File: config.mk
export PLATFORM = asap7
export DESIGN_NAME = blk_rx_frame
export DESIGN_NICKNAME = d
export VERILOG_FILES = /design/src/rtl/blk_rx_pkg.sv /design/src/rtl/blk_rx_copier.sv /design/src/rtl/blk_rx_frame.sv
export SDC_FILE = /design/constraint.sdc
export NUM_CORES = 1
export LEC_CHECK = 0
export ABC_AREA = 1
export BUFFER_PORTS_ARGS = -buffer_cell BUFx2_ASAP7_75t_R
export CAP_MARGIN = 20
export CORE_MARGIN = 1
export CORE_UTILIZATION = 60
export CORNER = TC
export CTS_BUF_LIST = BUFx4_ASAP7_75t_R BUFx8_ASAP7_75t_R BUFx16f_ASAP7_75t_R
export CTS_CLUSTER_SIZE = 12
export DETAILED_ROUTE_END_ITERATION = 16
export GPL_ROUTABILITY_DRIVEN = 0
export PLACE_DENSITY = 0.79
export SLEW_MARGIN = 20
export SYNTH_ARGS = -nofsm -noshare
export SYNTH_HDL_FRONTEND = slang
export SYNTH_SLANG_ARGS = --single-unit
File: constraint.sdc
# times in ps, capacitances in fF
create_clock -name i_clk -period 860 [get_ports i_clk]
set_input_delay 258 -clock i_clk [delete_from_list [all_inputs] [get_ports i_clk]]
set_output_delay 258 -clock i_clk [all_outputs]
set_load 1 [all_outputs]
File: src/rtl/blk_rx_pkg.sv
// Shared encodings and defaults for the framed UART receiver.
package blk_rx_pkg;

   localparam int unsigned BYTE_W  = 8;
   localparam int unsigned LEN_W   = 8;
   localparam int unsigned STAT_W  = 3;
   localparam int unsigned MIN_LEN = 5;

   localparam logic [BYTE_W-1:0] DEF_HDR0 = 8'h30;
   localparam logic [BYTE_W-1:0] DEF_HDR1 = 8'h31;
   localparam logic [BYTE_W-1:0] DEF_TRL  = 8'h32;

   typedef enum logic [2:0] {
      S_HUNT,
      S_HDR1,
      S_LEN,
      S_BODY,
      S_CHK,
      S_TRL,
      S_COPY_OK,
      S_COPY_FAIL
   } state_e;

   typedef enum logic [STAT_W-1:0] {
      ST_OK  = 3'd0,
      ST_HDR = 3'd1,
      ST_LEN = 3'd2,
      ST_CHK = 3'd3,
      ST_TRL = 3'd4,
      ST_TMO = 3'd5
   } status_e;

   // True while the buffered frame is being copied out.
   function automatic logic is_copy(input state_e s);
      return (s == S_COPY_OK) || (s == S_COPY_FAIL);
   endfunction

endpackage

File: src/rtl/blk_rx_copier.sv
// Byte-serial copy engine: streams buffer[0..len-1] to the selected memory port.
module blk_rx_copier
   import blk_rx_pkg::*;
#(
   parameter int unsigned MEM_AW = 10
) (
   input  logic              i_clk,
   input  logic              i_reset,
   input  logic              start,
   input  logic [LEN_W-1:0]  len,
   input  logic              sel_ok,
   output logic [LEN_W-1:0]  rd_addr_c,
   input  logic [BYTE_W-1:0] rd_data,
   output logic              last_c,
   output logic              ok_en,
   output logic              ok_wen,
   output logic [MEM_AW-1:0] ok_waddr,
   output logic [BYTE_W-1:0] ok_wdata,
   output logic              ok_wdone,
   output logic [MEM_AW-1:0] ok_byte,
   output logic              fail_en,
   output logic              fail_wen,
   output logic [MEM_AW-1:0] fail_waddr,
   output logic [BYTE_W-1:0] fail_wdata,
   output logic              fail_wdone,
   output logic [MEM_AW-1:0] fail_byte
);

   logic             active_q;
   logic             sel_q;
   logic [LEN_W-1:0] cnt_q;
   logic [LEN_W-1:0] len_q;

   assign rd_addr_c = cnt_q;
   assign last_c    = active_q && (cnt_q == len_q);

   // One write per cycle, then a single done cycle; idle port stays quiet.
   always_ff @(posedge i_clk or negedge i_reset) begin
      if (!i_reset) begin
         active_q   <= 1'b0;
         sel_q      <= 1'b0;
         cnt_q      <= '0;
         len_q      <= '0;
         ok_en      <= 1'b0;
         ok_wen     <= 1'b0;
         ok_waddr   <= '0;
         ok_wdata   <= '0;
         ok_wdone   <= 1'b0;
         ok_byte    <= '0;
         fail_en    <= 1'b0;
         fail_wen   <= 1'b0;
         fail_waddr <= '0;
         fail_wdata <= '0;
         fail_wdone <= 1'b0;
         fail_byte  <= '0;
      end else begin
         ok_en      <= 1'b0;
         ok_wen     <= 1'b0;
         ok_waddr   <= '0;
         ok_wdata   <= '0;
         ok_wdone   <= 1'b0;
         fail_en    <= 1'b0;
         fail_wen   <= 1'b0;
         fail_waddr <= '0;
         fail_wdata <= '0;
         fail_wdone <= 1'b0;
         if (start) begin
            active_q <= 1'b1;
            cnt_q    <= '0;
            len_q    <= len;
            sel_q    <= sel_ok;
         end else if (active_q) begin
            if (cnt_q != len_q) begin
               cnt_q <= cnt_q + LEN_W'(1);
               if (sel_q) begin
                  ok_en    <= 1'b1;
                  ok_wen   <= 1'b1;
                  ok_waddr <= MEM_AW'(cnt_q);
                  ok_wdata <= rd_data;
               end else begin
                  fail_en    <= 1'b1;
                  fail_wen   <= 1'b1;
                  fail_waddr <= MEM_AW'(cnt_q);
                  fail_wdata <= rd_data;
               end
            end else begin
               active_q <= 1'b0;
               if (sel_q) begin
                  ok_wdone <= 1'b1;
                  ok_byte  <= MEM_AW'(len_q);
               end else begin
                  fail_wdone <= 1'b1;
                  fail_byte  <= MEM_AW'(len_q);
               end
            end
         end
      end
   end

endmodule

File: src/rtl/blk_rx_frame.sv
// Frame parser/router: [H0][H1][LEN][payload][CHK][TRL] -> OK or FAIL memory port.
module blk_rx_frame
   import blk_rx_pkg::*;
#(
   parameter logic [7:0]  HDR0    = DEF_HDR0,
   parameter logic [7:0]  HDR1    = DEF_HDR1,
   parameter logic [7:0]  TRL     = DEF_TRL,
   parameter int unsigned MAX_LEN = 100,
   parameter int unsigned MEM_AW  = 10,
   parameter int unsigned TIMEOUT = 1000,
   parameter int unsigned CNT_W   = 16
) (
   input  logic              i_clk,
   input  logic              i_reset,
   input  logic              i_rx_dv,
   input  logic [7:0]        i_rx_byte,
   output logic              o_ok_mem_en,
   output logic              o_ok_mem_wen,
   output logic [MEM_AW-1:0] o_ok_mem_waddr,
   output logic [7:0]        o_ok_mem_wdata,
   output logic              o_ok_mem_wdone,
   output logic [MEM_AW-1:0] o_ok_mem_byte,
   output logic              o_fail_mem_en,
   output logic              o_fail_mem_wen,
   output logic [MEM_AW-1:0] o_fail_mem_waddr,
   output logic [7:0]        o_fail_mem_wdata,
   output logic              o_fail_mem_wdone,
   output logic [MEM_AW-1:0] o_fail_mem_byte,
   output logic              o_led,
   output logic              o_busy,
   output logic [2:0]        o_status,
   output logic [CNT_W-1:0]  o_ok_cnt,
   output logic [CNT_W-1:0]  o_err_cnt,
   output logic [CNT_W-1:0]  o_drop_cnt
);

   localparam int unsigned TMR_W  = (TIMEOUT < 1) ? 1 : $clog2(TIMEOUT + 1);
   localparam int unsigned BUF_AW = $clog2(MAX_LEN);

   state_e            state_q, state_n;
   status_e           pend_q, pend_n;
   logic [LEN_W-1:0]  copy_len_q, copy_len_n;
   logic [LEN_W-1:0]  idx_q, len_q;
   logic [BYTE_W-1:0] chk_q;
   logic              chk_bad_q;
   logic [TMR_W-1:0]  timer_q;
   logic              start_q;
   logic [BYTE_W-1:0] buf_q [2**BUF_AW];

   logic              accept_c, parse_c, tmo_c, len_ok_c, wr_c, enter_copy_c, last_c;
   logic [LEN_W-1:0]  rd_addr_c;

   assign accept_c     = i_rx_dv && !is_copy(state_q);
   assign parse_c      = (state_q != S_HUNT) && !is_copy(state_q);
   assign tmo_c        = (TIMEOUT != 0) && parse_c && (timer_q == TMR_W'(TIMEOUT));
   assign len_ok_c     = (i_rx_byte >= 8'(MIN_LEN)) && (i_rx_byte <= 8'(MAX_LEN));
   assign wr_c         = accept_c && ((state_q != S_HUNT) || (i_rx_byte == HDR0));
   assign enter_copy_c = is_copy(state_n) && !is_copy(state_q);

   // Parser next-state and the result/length to hand to the copier.
   always_comb begin
      state_n    = state_q;
      pend_n     = pend_q;
      copy_len_n = copy_len_q;
      if (tmo_c && !accept_c) begin
         state_n    = S_COPY_FAIL;
         pend_n     = ST_TMO;
         copy_len_n = idx_q;
      end else begin
         case (state_q)
            S_HUNT: begin
               if (accept_c && (i_rx_byte == HDR0)) state_n = S_HDR1;
            end
            S_HDR1: begin
               if (accept_c) begin
                  if (i_rx_byte == HDR1) begin
                     state_n = S_LEN;
                  end else begin
                     state_n    = S_COPY_FAIL;
                     pend_n     = ST_HDR;
                     copy_len_n = LEN_W'(2);
                  end
               end
            end
            S_LEN: begin
               if (accept_c) begin
                  if (len_ok_c) begin
                     state_n = (i_rx_byte == 8'(MIN_LEN)) ? S_CHK : S_BODY;
                  end else begin
                     state_n    = S_COPY_FAIL;
                     pend_n     = ST_LEN;
                     copy_len_n = LEN_W'(3);
                  end
               end
            end
            S_BODY: begin
               if (accept_c && (idx_q == len_q - LEN_W'(3))) state_n = S_CHK;
            end
            S_CHK: begin
               if (accept_c) state_n = S_TRL;
            end
            S_TRL: begin
               if (accept_c) begin
                  copy_len_n = len_q;
                  if (i_rx_byte != TRL) begin
                     state_n = S_COPY_FAIL;
                     pend_n  = ST_TRL;
                  end else if (chk_bad_q) begin
                     state_n = S_COPY_FAIL;
                     pend_n  = ST_CHK;
                  end else begin
                     state_n = S_COPY_OK;
                     pend_n  = ST_OK;
                  end
               end
            end
            S_COPY_OK, S_COPY_FAIL: begin
               if (last_c) state_n = S_HUNT;
            end
            default: state_n = S_HUNT;
         endcase
      end
   end

   // Parser state register.
   always_ff @(posedge i_clk or negedge i_reset) begin
      if (!i_reset) state_q <= S_HUNT;
      else          state_q <= state_n;
   end

   // Frame buffer; contents are don't-care until written.
   always_ff @(posedge i_clk) begin
      if (wr_c) buf_q[BUF_AW'(idx_q)] <= i_rx_byte;
   end

   // Parse datapath, copy handshake, status and statistics.
   always_ff @(posedge i_clk or negedge i_reset) begin
      if (!i_reset) begin
         pend_q     <= ST_OK;
         copy_len_q <= '0;
         idx_q      <= '0;
         len_q      <= '0;
         chk_q      <= '0;
         chk_bad_q  <= 1'b0;
         timer_q    <= '0;
         start_q    <= 1'b0;
         o_busy     <= 1'b0;
         o_status   <= '0;
         o_led      <= 1'b0;
         o_ok_cnt   <= '0;
         o_err_cnt  <= '0;
         o_drop_cnt <= '0;
      end else begin
         pend_q     <= pend_n;
         copy_len_q <= copy_len_n;
         start_q    <= enter_copy_c;
         o_busy     <= is_copy(state_n);
         if (!parse_c || accept_c) timer_q <= '0;
         else                      timer_q <= timer_q + TMR_W'(1);
         if (enter_copy_c) begin
            idx_q     <= '0;
            chk_q     <= '0;
            chk_bad_q <= 1'b0;
         end else if (wr_c) begin
            idx_q <= idx_q + LEN_W'(1);
            if (state_q != S_CHK && state_q != S_TRL) chk_q <= chk_q ^ i_rx_byte;
            if (state_q == S_LEN) len_q <= i_rx_byte;
            if (state_q == S_CHK) chk_bad_q <= (i_rx_byte != chk_q);
         end
         if (last_c) begin
            o_status <= pend_q;
            if (state_q == S_COPY_OK) begin
               o_led <= ~o_led;
               if (o_ok_cnt != '1) o_ok_cnt <= o_ok_cnt + CNT_W'(1);
            end else begin
               if (o_err_cnt != '1) o_err_cnt <= o_err_cnt + CNT_W'(1);
            end
         end
         if (i_rx_dv && is_copy(state_q) && (o_drop_cnt != '1)) begin
            o_drop_cnt <= o_drop_cnt + CNT_W'(1);
         end
      end
   end

   blk_rx_copier #(.MEM_AW(MEM_AW)) u_copier (
      .i_clk      (i_clk),
      .i_reset    (i_reset),
      .start      (start_q),
      .len        (copy_len_q),
      .sel_ok     (state_q == S_COPY_OK),
      .rd_addr_c  (rd_addr_c),
      .rd_data    (buf_q[BUF_AW'(rd_addr_c)]),
      .last_c     (last_c),
      .ok_en      (o_ok_mem_en),
      .ok_wen     (o_ok_mem_wen),
      .ok_waddr   (o_ok_mem_waddr),
      .ok_wdata   (o_ok_mem_wdata),
      .ok_wdone   (o_ok_mem_wdone),
      .ok_byte    (o_ok_mem_byte),
      .fail_en    (o_fail_mem_en),
      .fail_wen   (o_fail_mem_wen),
      .fail_waddr (o_fail_mem_waddr),
      .fail_wdata (o_fail_mem_wdata),
      .fail_wdone (o_fail_mem_wdone),
      .fail_byte  (o_fail_mem_byte)
   );

endmodule

# [Yosys cells after proc, flatten, opt, wreduce, memory -nomap -nowiden]
# Memory sizes are Yosys's and may differ from the RTL's.
# Index checks and enable logic that the tools add are counted.
[totals] regBits=177 ramBits=1024 out_inout_bits=115 n_memories=1
[classes] n_addsub=7 magnitude_cmp=2 eq_ne=28 muxes=77 bitwise=7 n_reduce_logical=39
[mem_list] memory="buf_q" words=128 word_bits=8 rd=1 rd_clocked_by_memory_dff=0 wr=1 line_no="blk_rx_frame.sv:48" text="logic [BYTE_W-1:0] buf_q [2**BUF_AW];"
[ops] cell="8-bit 2-to-1 mux" count=24
[ops] cell="10-bit 2-to-1 mux" count=7
[ops] cell="3-bit 2-to-1 mux" count=18
[ops] cell="16-bit by 1-bit adder with 16-bit output (second input constant)" count=3
[ops] cell="16-bit != test (second input constant)" count=3
[ops] cell="1-bit 2-to-1 mux" count=24
[ops] cell="8-bit one-hot mux with 3 select lines" count=1
[ops] cell="3-bit != test (second input constant)" count=7
[ops] cell="3-bit one-hot mux with 7 select lines" count=1
[ops] cell="3-bit equality test (second input constant)" count=6
[ops] cell="8-bit by 1-bit adder with 8-bit output (second input constant)" count=2
[ops] cell="8-bit by 6-bit equality test with 1-bit output (second input constant)" count=2
[ops] cell="8-bit equality test" count=2
[ops] cell="8-bit != test" count=2
[ops] cell="1-bit logical AND" count=13
[ops] cell="10-bit by 1-bit adder with 10-bit output (second input constant)" count=1
[ops] cell="10-bit equality test (second input constant)" count=1
[ops] cell="2-bit nonzero test" count=5
[ops] cell="3-bit one-hot mux with 3 select lines" count=1
[ops] cell="3-bit AND reduction" count=3
[ops] cell="8-bit by 3-bit equality test with 1-bit output (second input constant)" count=1
[ops] cell="8-bit by 3-bit greater-or-equal comparator with 1-bit output (second input constant)" count=1
[ops] cell="8-bit by 7-bit <= comparator with 1-bit output (second input constant)" count=1
[ops] cell="8-bit by 6-bit != test with 1-bit output (second input constant)" count=1
[ops] cell="15 further kinds" count=30

# [Depth between registers and ports, before layout]
# Gate-level depths: netlist (run 1).
[logic_depth] word_depth=13 ltp_mapped=13

# [Hierarchy]
# From an unflattened synthesis (run 1), not the netlist that was laid out.
[unflattened] cells_unflattened=7110 area_unflattened_um2=916.601
[by_module_without_submodules] module="blk_rx_frame" n_inst=1 cells_per_inst=6776 area_each_um2=866.227 seq_area_each_um2=337.644
[by_module_without_submodules] module="blk_rx_copier" n_inst=1 cells_per_inst=334 area_each_um2=50.374 seq_area_each_um2=26.536

# [Worst setup path after synthesis (run 1)]
# OpenSTA, ideal clock, no wires.
[synth_timing] path_type="input-to-reg" from="in i_rx_byte[6]" to="mem buf_q[26][2]" setup_ps=18.0 arrival_time_ps=519.5 t_required_ps=842.0 slack_ps=322.6 stages=12 n_path_buf=4 path_cell_list="BUFx6f > NOR2x2 > AND3x4 > NAND2x1 > OAI21x1 > BUFx6f > AND3x2 > BUFx12f > NAND2x2 > BUFx6f > NAND2x2 > OA21x2"
[synth_via] elab_chain_cells=5
[synth_lines] item="start, declared" line_no="blk_rx_frame.sv:16" text="input logic [7:0] i_rx_byte,"
[synth_lines] item="8-bit by 6-bit equality test with 1-bit output" line_no="blk_rx_frame.sv:57" text="assign wr_c = accept_c && ((state_q != S_HUNT) || (i_rx_byte == HDR0));"
[synth_lines] item="1-bit logical OR" line_no="blk_rx_frame.sv:57"
[synth_lines] item="1-bit logical AND" line_no="blk_rx_frame.sv:57"
[synth_lines] item="1-bit 2-to-1 mux" line_no="blk_rx_frame.sv:133" text="if (wr_c) buf_q[BUF_AW'(idx_q)] <= i_rx_byte;"
[synth_lines] item="1-bit 2-to-1 mux (not written as such)" line_no="blk_rx_frame.sv:133"
[synth_lines] item="end, declared" line_no="blk_rx_frame.sv:48"
# Every way passes these cells.

# [Worst setup path in the final report (run 1)]
[layout_timing] from="reg u_copier.cnt_q[0] (netlist: u_copier.rd_addr_c[0])" to="reg u_copier.ok_wdata[4]"
[layout_via] elab_chain_cells=5 elab_cells_between_ends=6
[layout_lines] item="start, declared" line_no="blk_rx_copier.sv:31" text="logic [LEN_W-1:0] cnt_q;"
[layout_lines] item="start signal, assigned" line_no="blk_rx_copier.sv:74" text="cnt_q <= cnt_q + LEN_W'(1);"
[layout_lines] item="memory read 128 x 8 bit"
[layout_lines] item="8-bit 2-to-1 mux" line_no="blk_rx_copier.sv:75" text="if (sel_q) begin"
[layout_lines] item="8-bit 2-to-1 mux *" line_no="blk_rx_copier.sv:73" text="if (cnt_q != len_q) begin"
[layout_lines] item="8-bit 2-to-1 mux *" line_no="blk_rx_copier.sv:72" text="end else if (active_q) begin"
[layout_lines] item="8-bit 2-to-1 mux *" line_no="blk_rx_copier.sv:67" text="if (start) begin"
[layout_lines] item="end signal, assigned" line_no="blk_rx_copier.sv:79" text="ok_wdata <= rd_data;"
[layout_lines] item="end, declared" line_no="blk_rx_copier.sv:18" text="output logic [BYTE_W-1:0] ok_wdata,"
# Mark *: on every way between the ends. The rest lies on a longest branch, timed or not.
# A chain may end at the register's enable or synchronous reset.

==> flow_summary.toml, run 1 <==
[run_status]
status = "finished, violations left"
violations = "slew limit"

[route]
wl_m3_mm = 10.2
drt_pre_antenna_iters = 4
drt_iter0_drc = 1177
ant_nets = 0
drcViolationCount = 0
routed_via_density = 7.88
totalWireLength_mm = 20.1
route.m4.wl_mm = 2.35
num_vias = 60039
routedWlPerCell_microns = 2.64
wl_m2_mm = 7.23

[floorplan]
die_w_microns = 41.2
start_util = 0.605
rows = 144
core_sq_um = 1520
ios = 126
die_h_microns = 41.2
die_area_sq_um = 1700

[clock_tree]
cts_tree = "done"
postCtsSetupRepairBufs = 0
cts_buffer_depth = 3
clk_pin_slew_ps = 13
cts_root_buf = "BUFx8"
cts_resized = 0
hold_buffers = 0
cts_sinks = 1197
clk-insertion-delay-late_ps = 118
cts_made_buffers = 109
h-tree-depth = 3

[power]
power_frac_seq = 0.327
p_clk_frac = 0.249
power_density_nw_per_um2 = 6630
p_int_uw = 3780
p_leak_uw = 0.853
sw_frac_of_total = 0.397
p_comb_frac = 0.424
p_switching_uw = 2480
ir_drop_v = 0.00332

[worst_setup_path]
cp.required_ps = 943
endpoint_kind = "flop"
startpoint_type = "flop"
arrival_ps = 784
worstSetupPathType = "reg2reg"
crit_fanout = 91

[min_path]
hp-class = "reg2reg"

[yosys]
ys_warn_count = 1
synth_area_sq_um = 921
avgSynthCellArea_sq_um = 0.126
synth_cells = 7283
ys_seq_area_frac = 0.395
synth-seq-cells = 1197
synthDistinctLibCells = 42

[timing]
clock_skew_ps = 13.0
slew-limit-headroom = -0.0566
tns_ps = 0
drv_slew = 23
rsz0062_at_grt = "no"
timing.fmax_mhz = 1430
final.setup.worst_slack_ps = 160
min_period_ps = 700
hold_viol = 0
worst_slew_pin_slew_ps = 338
finalCritPeriodShare = 0.814
finalSetupViolations = 0

[run]
drv_cap = 0

[grt]
grt_overflow = 0
grt_pass1_wl_mm = 30.1
grt_pass1_vias = 53153
track_usage = 0.140
grt_max_degree = 126

[placed_design]
pre_cts_slack_ps = 145
io_buffer_count = 117
place_hpwl_mm = 12.3

[cells_and_area]
drive_above_1_share = 0.183
layout_common_cells = "1080 x NAND2x1, 1024 x DFFHQNx1, 850 x NOR2x1"
diodes = 0
nets = 7238
area_delta_synth_final_pct = 2.60
mostFrequentLayoutCell = "NAND2x1"
==> through the flow <==
| stage | std cells | cell area [sq um] | hold WS (ps) | power, uW | util |
|---|---|---|---|---|---|
| CTS | 7617 | 943 | 55.6 | 6220 | 0.619 |
| detailed placement | 7472 | 904 | 55.9 | 4690 | 0.594 |
| finish | 7622 | 945 | 55.1 | 6260 | 0.621 |
| global placement | 7467 | 903 | 55.9 | 4670 | 0.593 |
| floorplan | 7462 | 929 | 53.8 | 4310 | - |
| global route | 7622 | 945 | 57.7 | 6410 | 0.621 |
==> sequential cells by signal, indices dropped and copies added (netlist names), 8 cells and up <==
signal	count
o_ok_cnt	16
timer_q	10
o_drop_cnt	16
idx_q	8
u_copier.len_q	8
len_q	8
copy_len_q	8
u_copier.ok_wdata	8
chk_q	8
u_copier.ok_byte	8
u_copier.rd_addr_c	8
buf_q	1024
u_copier.fail_waddr	8
u_copier.fail_wdata	8
u_copier.ok_waddr	8
u_copier.fail_byte	8
o_err_cnt	16
==> critical path: stages, from the launching register on <==
cell         delay, ps
DFFASRHQNx1        111
BUFx3               75
BUFx10              56
BUFx24              67
OR2x2               58
AOI21x1             16
OAI21x1             17
AOI21x1             21
OAI21x1             19
AOI21x1             31
OAI21x1             29
AOI21x1             32
==> cells in the mapped netlist <==
cell / n / area, sq um
AOI211x1: 36 / 6.30
OA21x2: 423 / 43.2
OR3x1: 10 / 0.875
INVx2: 6 / 0.350
DFFASRHQNx1: 173 / 65.6
NAND2x2: 108 / 15.7
OAI22x1: 7 / 1.02
NAND3x1: 18 / 2.89
AND4x1: 6 / 0.612
TIEHIx1: 1 / 0.0437
AOI22x1: 1 / 0.146
OAI21x1: 421 / 49.1
AOI21x1: 555 / 64.7
NAND3x2: 1 / 0.292
AND2x2: 89 / 7.79
BUFx4: 18 / 1.84
XOR2x2: 49 / 7.86
OR2x2: 226 / 19.8
NOR3x1: 17 / 2.73
AND2x4: 2 / 0.292
AO22x1: 1 / 0.131
AO21x2: 38 / 3.88
BUFx4f: 16 / 1.87
DFFHQNx1: 1024 / 299
XNOR2x2: 13 / 2.08
BUFx3: 71 / 6.21
INVx1: 817 / 35.7
OR4x1: 36 / 3.67
NOR2x1: 850 / 74.4
NOR2x2: 5 / 0.729
INVx3: 1 / 0.0729
AND3x1: 56 / 4.90
NAND2x1: 1080 / 94.5
BUFx12f: 18 / 4.72
AND3x4: 3 / 0.612
BUFx5: 7 / 0.816
AND3x2: 10 / 1.02
TIELOx1: 1 / 0.0437
AO21x1: 654 / 57.2
BUFx2: 300 / 21.9
BUFx6f: 113 / 16.5
OR5x1: 2 / 0.233
==> path summary, 6_finish.rpt <==
path | from | endpoint | slack, ps | cells after the start
worst max-delay path | u_copier.rd_addr_c[0] | u_copier.ok_wdata[4] | 160 | 11
worst min-delay path | o_drop_cnt[15] | o_drop_cnt[15] | 55 | 1
worst max register to register | u_copier.rd_addr_c[0] | u_copier.ok_wdata[4] | 160 | 11
worst min register to register | o_drop_cnt[15] | o_drop_cnt[15] | 55 | 1
max in group asynchronous | i_reset | u_copier.fail_wdata[5] | 519 | 2
min in group asynchronous | i_reset | o_drop_cnt[12] | 160 | 1
==> layout make-up <==
class                           instances  area (sq um)
Clock buffer                          141          37.8
Clock inverter                          4         0.962
Fill cell                            7741           577
Inverter                              824          36.7
Multi-Input combinational cell       4717           467
Sequential cell                      1197           364
Tap cell                              361          10.5
Tie cell                              181          7.92
Timing Repair Buffer                  197          20.1
==> kinds of logic (layout without fill, tap and decap cells) <==
family / count (synthesis) / count (layout) / synth area share
simple gates: 2519 / 2519 / 0.251
other cells: 2 / 181 / 0.0000950
compound gates: 2136 / 2136 / 0.245
flops: 1197 / 1197 / 0.395
xor+xnor: 62 / 62 / 0.0108
buf+inv: 1367 / 1166 / 0.0977
==> power by group through the flow <==
stage,combinational (uW),clock [uW],sequential [uW]
final,2660,1560,2050
after global routing,2740,1610,2060
after CTS,2610,1560,2050
after detailed placement,2610,0,2090
after global placement,2590,0,2090
after floorplan,2250,0,2060
==> routing by layer <==
layer	global-route usage	vias up	part of all wire
M1	-	22604	-
M2	0.336	33342	0.36
M3	0.297	3729	0.51
M4	0.0271	364	0.12
M5	0.0185	0	0.019
M6	0	0	0
M7	0	-	0
Note: power is estimated with default switching activity, not from simulation.
==> run 2: changes to the inputs <==
==> constraint.sdc (replaced) <==
# times in ps, capacitances in fF
create_clock -name i_clk -period 720 [get_ports i_clk]
set_input_delay 216 -clock i_clk [delete_from_list [all_inputs] [get_ports i_clk]]
set_output_delay 216 -clock i_clk [all_outputs]
set_load 1 [all_outputs]
==> run 2 against run 1 <==
Net effect:
- the flow now finishes without violations
- cell count increased by 0.10%
- hold slack improved by 1.1 ps
- sequential cell count stayed put
- clock power rose by 19%
- via count is 0.19% lower
- cell area about the same
- largest cell class unchanged
==> flow_summary.toml, run 2 (synthesis results as in run 1) <==
[run_status]
status = "completed"

[route]
drcViolationCount = 0
totalWireLength_mm = 19.7
routed_via_density = 7.85
routedWlPerCell_microns = 2.58
drt_iter0_drc = 1102
num_vias = 59923
drt_pre_antenna_iters = 5
ant_nets = 0

[min_path]
hold_path.startpoint = "o_drop_cnt[9]"
hp-class = "reg2reg"
holdPathStages = 1
holdPathEnd = "o_drop_cnt[9]"

[clock_tree]
postCtsSetupRepairBufs = 0
clk_pin_slew_ps = 14
cts_resized = 0
cts_root_buf = "BUFx8"
clk-insertion-delay-late_ps = 117
cts_buffer_depth = 3
hold_buffers = 0
cts_sinks = 1197
cts_tree = "done"
cts_made_buffers = 109
h-tree-depth = 3

[floorplan]
die_w_microns = 41.2
die_h_microns = 41.2
core_sq_um = 1520
die_area_sq_um = 1700
ios = 126
rows = 144
start_util = 0.605

[timing]
finalCritPeriodShare = 0.801
drv_slew = 0
tns_ps = 0
clock_skew_ps = 13.3
min_period_ps = 577
timing.fmax_mhz = 1730
rsz0062_at_grt = "no"
hold_ws_ps = 56.2
slew-limit-headroom = 0.115
hold_viol = 0
worst_slew_pin_slew_ps = 283
finalSetupViolations = 0

[grt]
grt_busiest_layer = "M2"
m3_usage = 0.291
grtUsagem2 = 0.332
use_m4 = 0.0263
grt_pass1_vias = 52547
grt_max_degree = 136
grt_pass1_wl_mm = 29.6
grt_overflow = 0
track_usage = 0.137

[cells_and_area]
regMostFlops = "buf_q"
area_delta_synth_final_pct = 2.69
stdcell_count = 7630
multi_input_area_sq_um = 467
nFillCells = 7750
mostFrequentLayoutCell = "NAND2x1"
layout_common_cells = "1080 x NAND2x1, 1024 x DFFHQNx1, 850 x NOR2x1"
largest_register_ffs = 1024
nets = 7245
drive_above_1_share = 0.184
diodes = 0
seq_area_sq_um = 364

[worst_setup_path]
endpoint_kind = "flop"
r2r-start = "u_copier.rd_addr_c[2]"
crit_fanout = 39
timing.rr.end = "u_copier.ok_wdata[7]"
arrival_ps = 672
cp.required_ps = 815
startpoint_type = "flop"
reg2regPathDepth = 10
worstSetupPathType = "reg2reg"
r2r_slack_ps = 143

[run]
drv_cap = 0

[placed_design]
dp.cells = 7479
io_buffer_count = 117
place_hpwl_mm = 11.9

[power]
p_leak_uw = 0.855
power_density_nw_per_um2 = 7890
ir_drop_v = 0.00512
## run 2: worst max-delay path by stage
stage                     startpoint                   end  slack (ps)  cells past startpoint
2_1_floorplan           i_rx_byte[6]          buf_q[26][2]         225                     12
5_1_grt        u_copier.rd_addr_c[2]  u_copier.ok_wdata[7]         127                     10
3_5_place_dp            i_rx_byte[4]          buf_q[93][5]          61                      8
4_1_cts        u_copier.rd_addr_c[2]  u_copier.ok_wdata[7]         165                     10
6_report       u_copier.rd_addr_c[2]  u_copier.ok_wdata[7]         143                     10
3_3_place_gp            i_rx_byte[4]          buf_q[93][3]          62                      8
## run 2: report_power, final
| part | switching (uW) | internal (uW) |
|---|---|---|
| clock network | 758 | 1090 |
| logic | 2040 | 1120 |
| registers | 150 | 2300 |
| total | 2950 | 4510 |
## run 2: layer usage
layer | vias up | routed length (microns)
M7 | - | 0
M6 | 0 | 0
M5 | 2 | 355
M4 | 345 | 2310
M3 | 3789 | 9980
M2 | 33168 | 7080
M1 | 22619 | -
## run 2: cell type report
| cell class | instances | area share |
|---|---|---|
| Clock inverter | 5 | 0.000925 |
| Timing Repair Buffer | 204 | 0.0224 |
| Sequential cell | 1197 | 0.385 |
| Multi-Input combinational cell | 4717 | 0.493 |
| Inverter | 824 | 0.0388 |
| Tap cell | 361 | 0.0111 |
| Clock buffer | 141 | 0.0397 |
| Tie cell | 181 | 0.00837 |
## run 2: through the flow
stage | area (sq um) | total power (uW) | utilization | setup WS [ps]
after detailed placement | 905 | 5600 | 0.595 | 60.6
after global placement | 904 | 5570 | 0.594 | 61.5
after CTS | 943 | 7410 | 0.620 | 165
after floorplan | 929 | 5150 | - | 225
final | 946 | 7460 | 0.621 | 143
after global routing | 946 | 7640 | 0.621 | 127
## run 2: worst max-delay path: stages, from the launching register on
cell         delay (ps)
DFFASRHQNx1         146
INVx4               106
BUFx6f               68
AOI21x1              24
NAND2x1              14
OAI21x1              15
NOR2x1               17
OAI21x1              22
AOI21x1              24
OAI21x1              37
AOI21x1              24
==> run 3: changes to the inputs <==
==> constraint.sdc (replaced) <==
# times in ps, capacitances in fF
create_clock -name i_clk -period 570 [get_ports i_clk]
set_input_delay 171 -clock i_clk [delete_from_list [all_inputs] [get_ports i_clk]]
set_output_delay 171 -clock i_clk [all_outputs]
set_load 1 [all_outputs]
==> run 3 against run 2 <==
Net effect:
- clock-buffer cell count decreased by 1
- worst setup slack lost 110 ps
- sequential power grew 26%
- sequential cell count unchanged
- non-clock buffer count is 55 higher
- wire length is 0.25% higher
- power up 26%
- combinational power increased by 27%
- utilization up 0.32 points
- cell area up 0.51%
- critical path type unchanged
- largest cell class unchanged
==> flow_summary.toml, run 3 (synthesis results as in run 1) <==
[run_status]
status = "completed"

[floorplan]
die_w_microns = 41.2
core_sq_um = 1520
rows = 144
start_util = 0.605
die_h_microns = 41.2
ios = 126
die_area_sq_um = 1700

[worst_setup_path]
cp.required_ps = 652
endpoint_kind = "flop"
crit_fanout = 61
startpoint_type = "flop"
arrival_ps = 614
worstSetupPathType = "reg2reg"

[clock_tree]
hold_buffers = 0
cts_buffer_depth = 3
cts_resized = 0
cts_root_buf = "BUFx8"
postCtsSetupRepairBufs = 0
h-tree-depth = 3
clk-insertion-delay-late_ps = 118
clk_pin_slew_ps = 13
cts_tree = "done"
cts_made_buffers = 109
cts_sinks = 1197

[cells_and_area]
diodes = 0
nFillCells = 7731
mostFrequentLayoutCell = "NAND2x1"
layout_common_cells = "1080 x NAND2x1, 1024 x DFFHQNx1, 850 x NOR2x1"
largest_register_ffs = 1024
nets = 7300
regMostFlops = "buf_q"
fin_util = 0.624
area_delta_synth_final_pct = 3.21
fin_area_sq_um = 950
stdcell_count = 7684
drive_above_1_share = 0.190

[route]
drt_pre_antenna_iters = 4
routed_via_density = 7.79
wl_m3_mm = 9.93
wl_m2_mm = 7.13
totalWireLength_mm = 19.8
drt_iter0_drc = 1173
route.m4.wl_mm = 2.32
ant_nets = 0
num_vias = 59893
routedWlPerCell_microns = 2.57
drcViolationCount = 0

[power]
p_int_uw = 5670
p_clk_frac = 0.247
power_frac_seq = 0.328
p_comb_frac = 0.425
ir_drop_v = 0.00512
p_leak_uw = 0.863
p_switching_uw = 3740
power_density_nw_per_um2 = 9900
sw_frac_of_total = 0.398

[run]
drv_cap = 0

[timing]
hold_viol = 0
slew-limit-headroom = 0.200
finalCritPeriodShare = 0.934
clock_skew_ps = 12.8
worst_slew_pin_slew_ps = 256
hold_ws_ps = 56.0
rsz0062_at_grt = "no"
finalSetupViolations = 0
tns_ps = 0
drv_slew = 0
timing.fmax_mhz = 1880
min_period_ps = 532

[placed_design]
io_buffer_count = 117
dp.cells = 7535
place_area_sq_um = 910
place_hpwl_mm = 12.5

[min_path]
hp-class = "reg2reg"

[grt]
track_usage = 0.138
grt_pass1_vias = 52443
grt_overflow = 0
grt_max_degree = 110
grt_pass1_wl_mm = 29.6
==> run 3: cell count changes in the layout (fill, tap and decap cells not counted), sizes merged <==
cell     before  now
BUF         345  399
CKINVDC       1    2
INV         828  827
==> run 3: layout make-up <==
| type | count | area, sq um | share of cell area |
|---|---|---|---|
| Multi-Input combinational cell | 4717 | 467 | 0.491 |
| Timing Repair Buffer | 259 | 26.1 | 0.0275 |
| Clock buffer | 140 | 37.3 | 0.0392 |
| Tie cell | 181 | 7.92 | 0.00833 |
| Tap cell | 361 | 10.5 | 0.0111 |
| Sequential cell | 1197 | 364 | 0.383 |
| Inverter | 824 | 36.7 | 0.0386 |
| Clock inverter | 5 | 1.11 | 0.00117 |
==> run 3: layer usage <==
layer  part of all wire  GRT usage
M6              0.00040          0
M2                 0.36      0.333
M7                    0          0
M5                0.019     0.0178
M4                 0.12     0.0267
M3                 0.50      0.290
==> run 3: worst paths after layout <==
kind                                        from                endpoint  slack, ps  cells after the start
setup reg to reg           u_copier.rd_addr_c[0]  u_copier.fail_wdata[4]         38                     11
min in group asynchronous                i_reset          o_drop_cnt[13]         69                      1
hold reg to reg                   o_drop_cnt[15]          o_drop_cnt[15]         56                      1
setup / recovery           u_copier.rd_addr_c[0]  u_copier.fail_wdata[4]         38                     11
max in group asynchronous                i_reset    u_copier.ok_wdata[4]        322                      2
hold / removal                    o_drop_cnt[15]          o_drop_cnt[15]         56                      1
==> run 3: power by group through the flow <==
stage               logic [uW]  registers [uW]  clock network [uW]
finish                    4000            3090                2330
global route              4130            3100                2410
CTS                       3950            3090                2330
detailed placement        3940            3150                   0
global placement          3910            3150                   0
floorplan                 3400            3110                   0
==> run 3: through the flow <==
| stage | setup slack, ps | power, uW |
|---|---|---|
| after floorplan | 120 | 6500 |
| after global placement | 46.5 | 7050 |
| after detailed placement | 41.5 | 7090 |
| after CTS | 96.3 | 9360 |
| after global routing | 46.1 | 9640 |
| final | 37.8 | 9410 |
==> run 3: critical path: stages, from the launching register on <==
cell	delay, ps
DFFASRHQNx1	106
BUFx3	45
BUFx10	30
BUFx24	54
OR2x2	42
AOI21x1	14
OAI21x1	20
AOI21x1	27
OAI21x1	16
AOI21x1	25
OAI21x1	22
AOI21x1	30
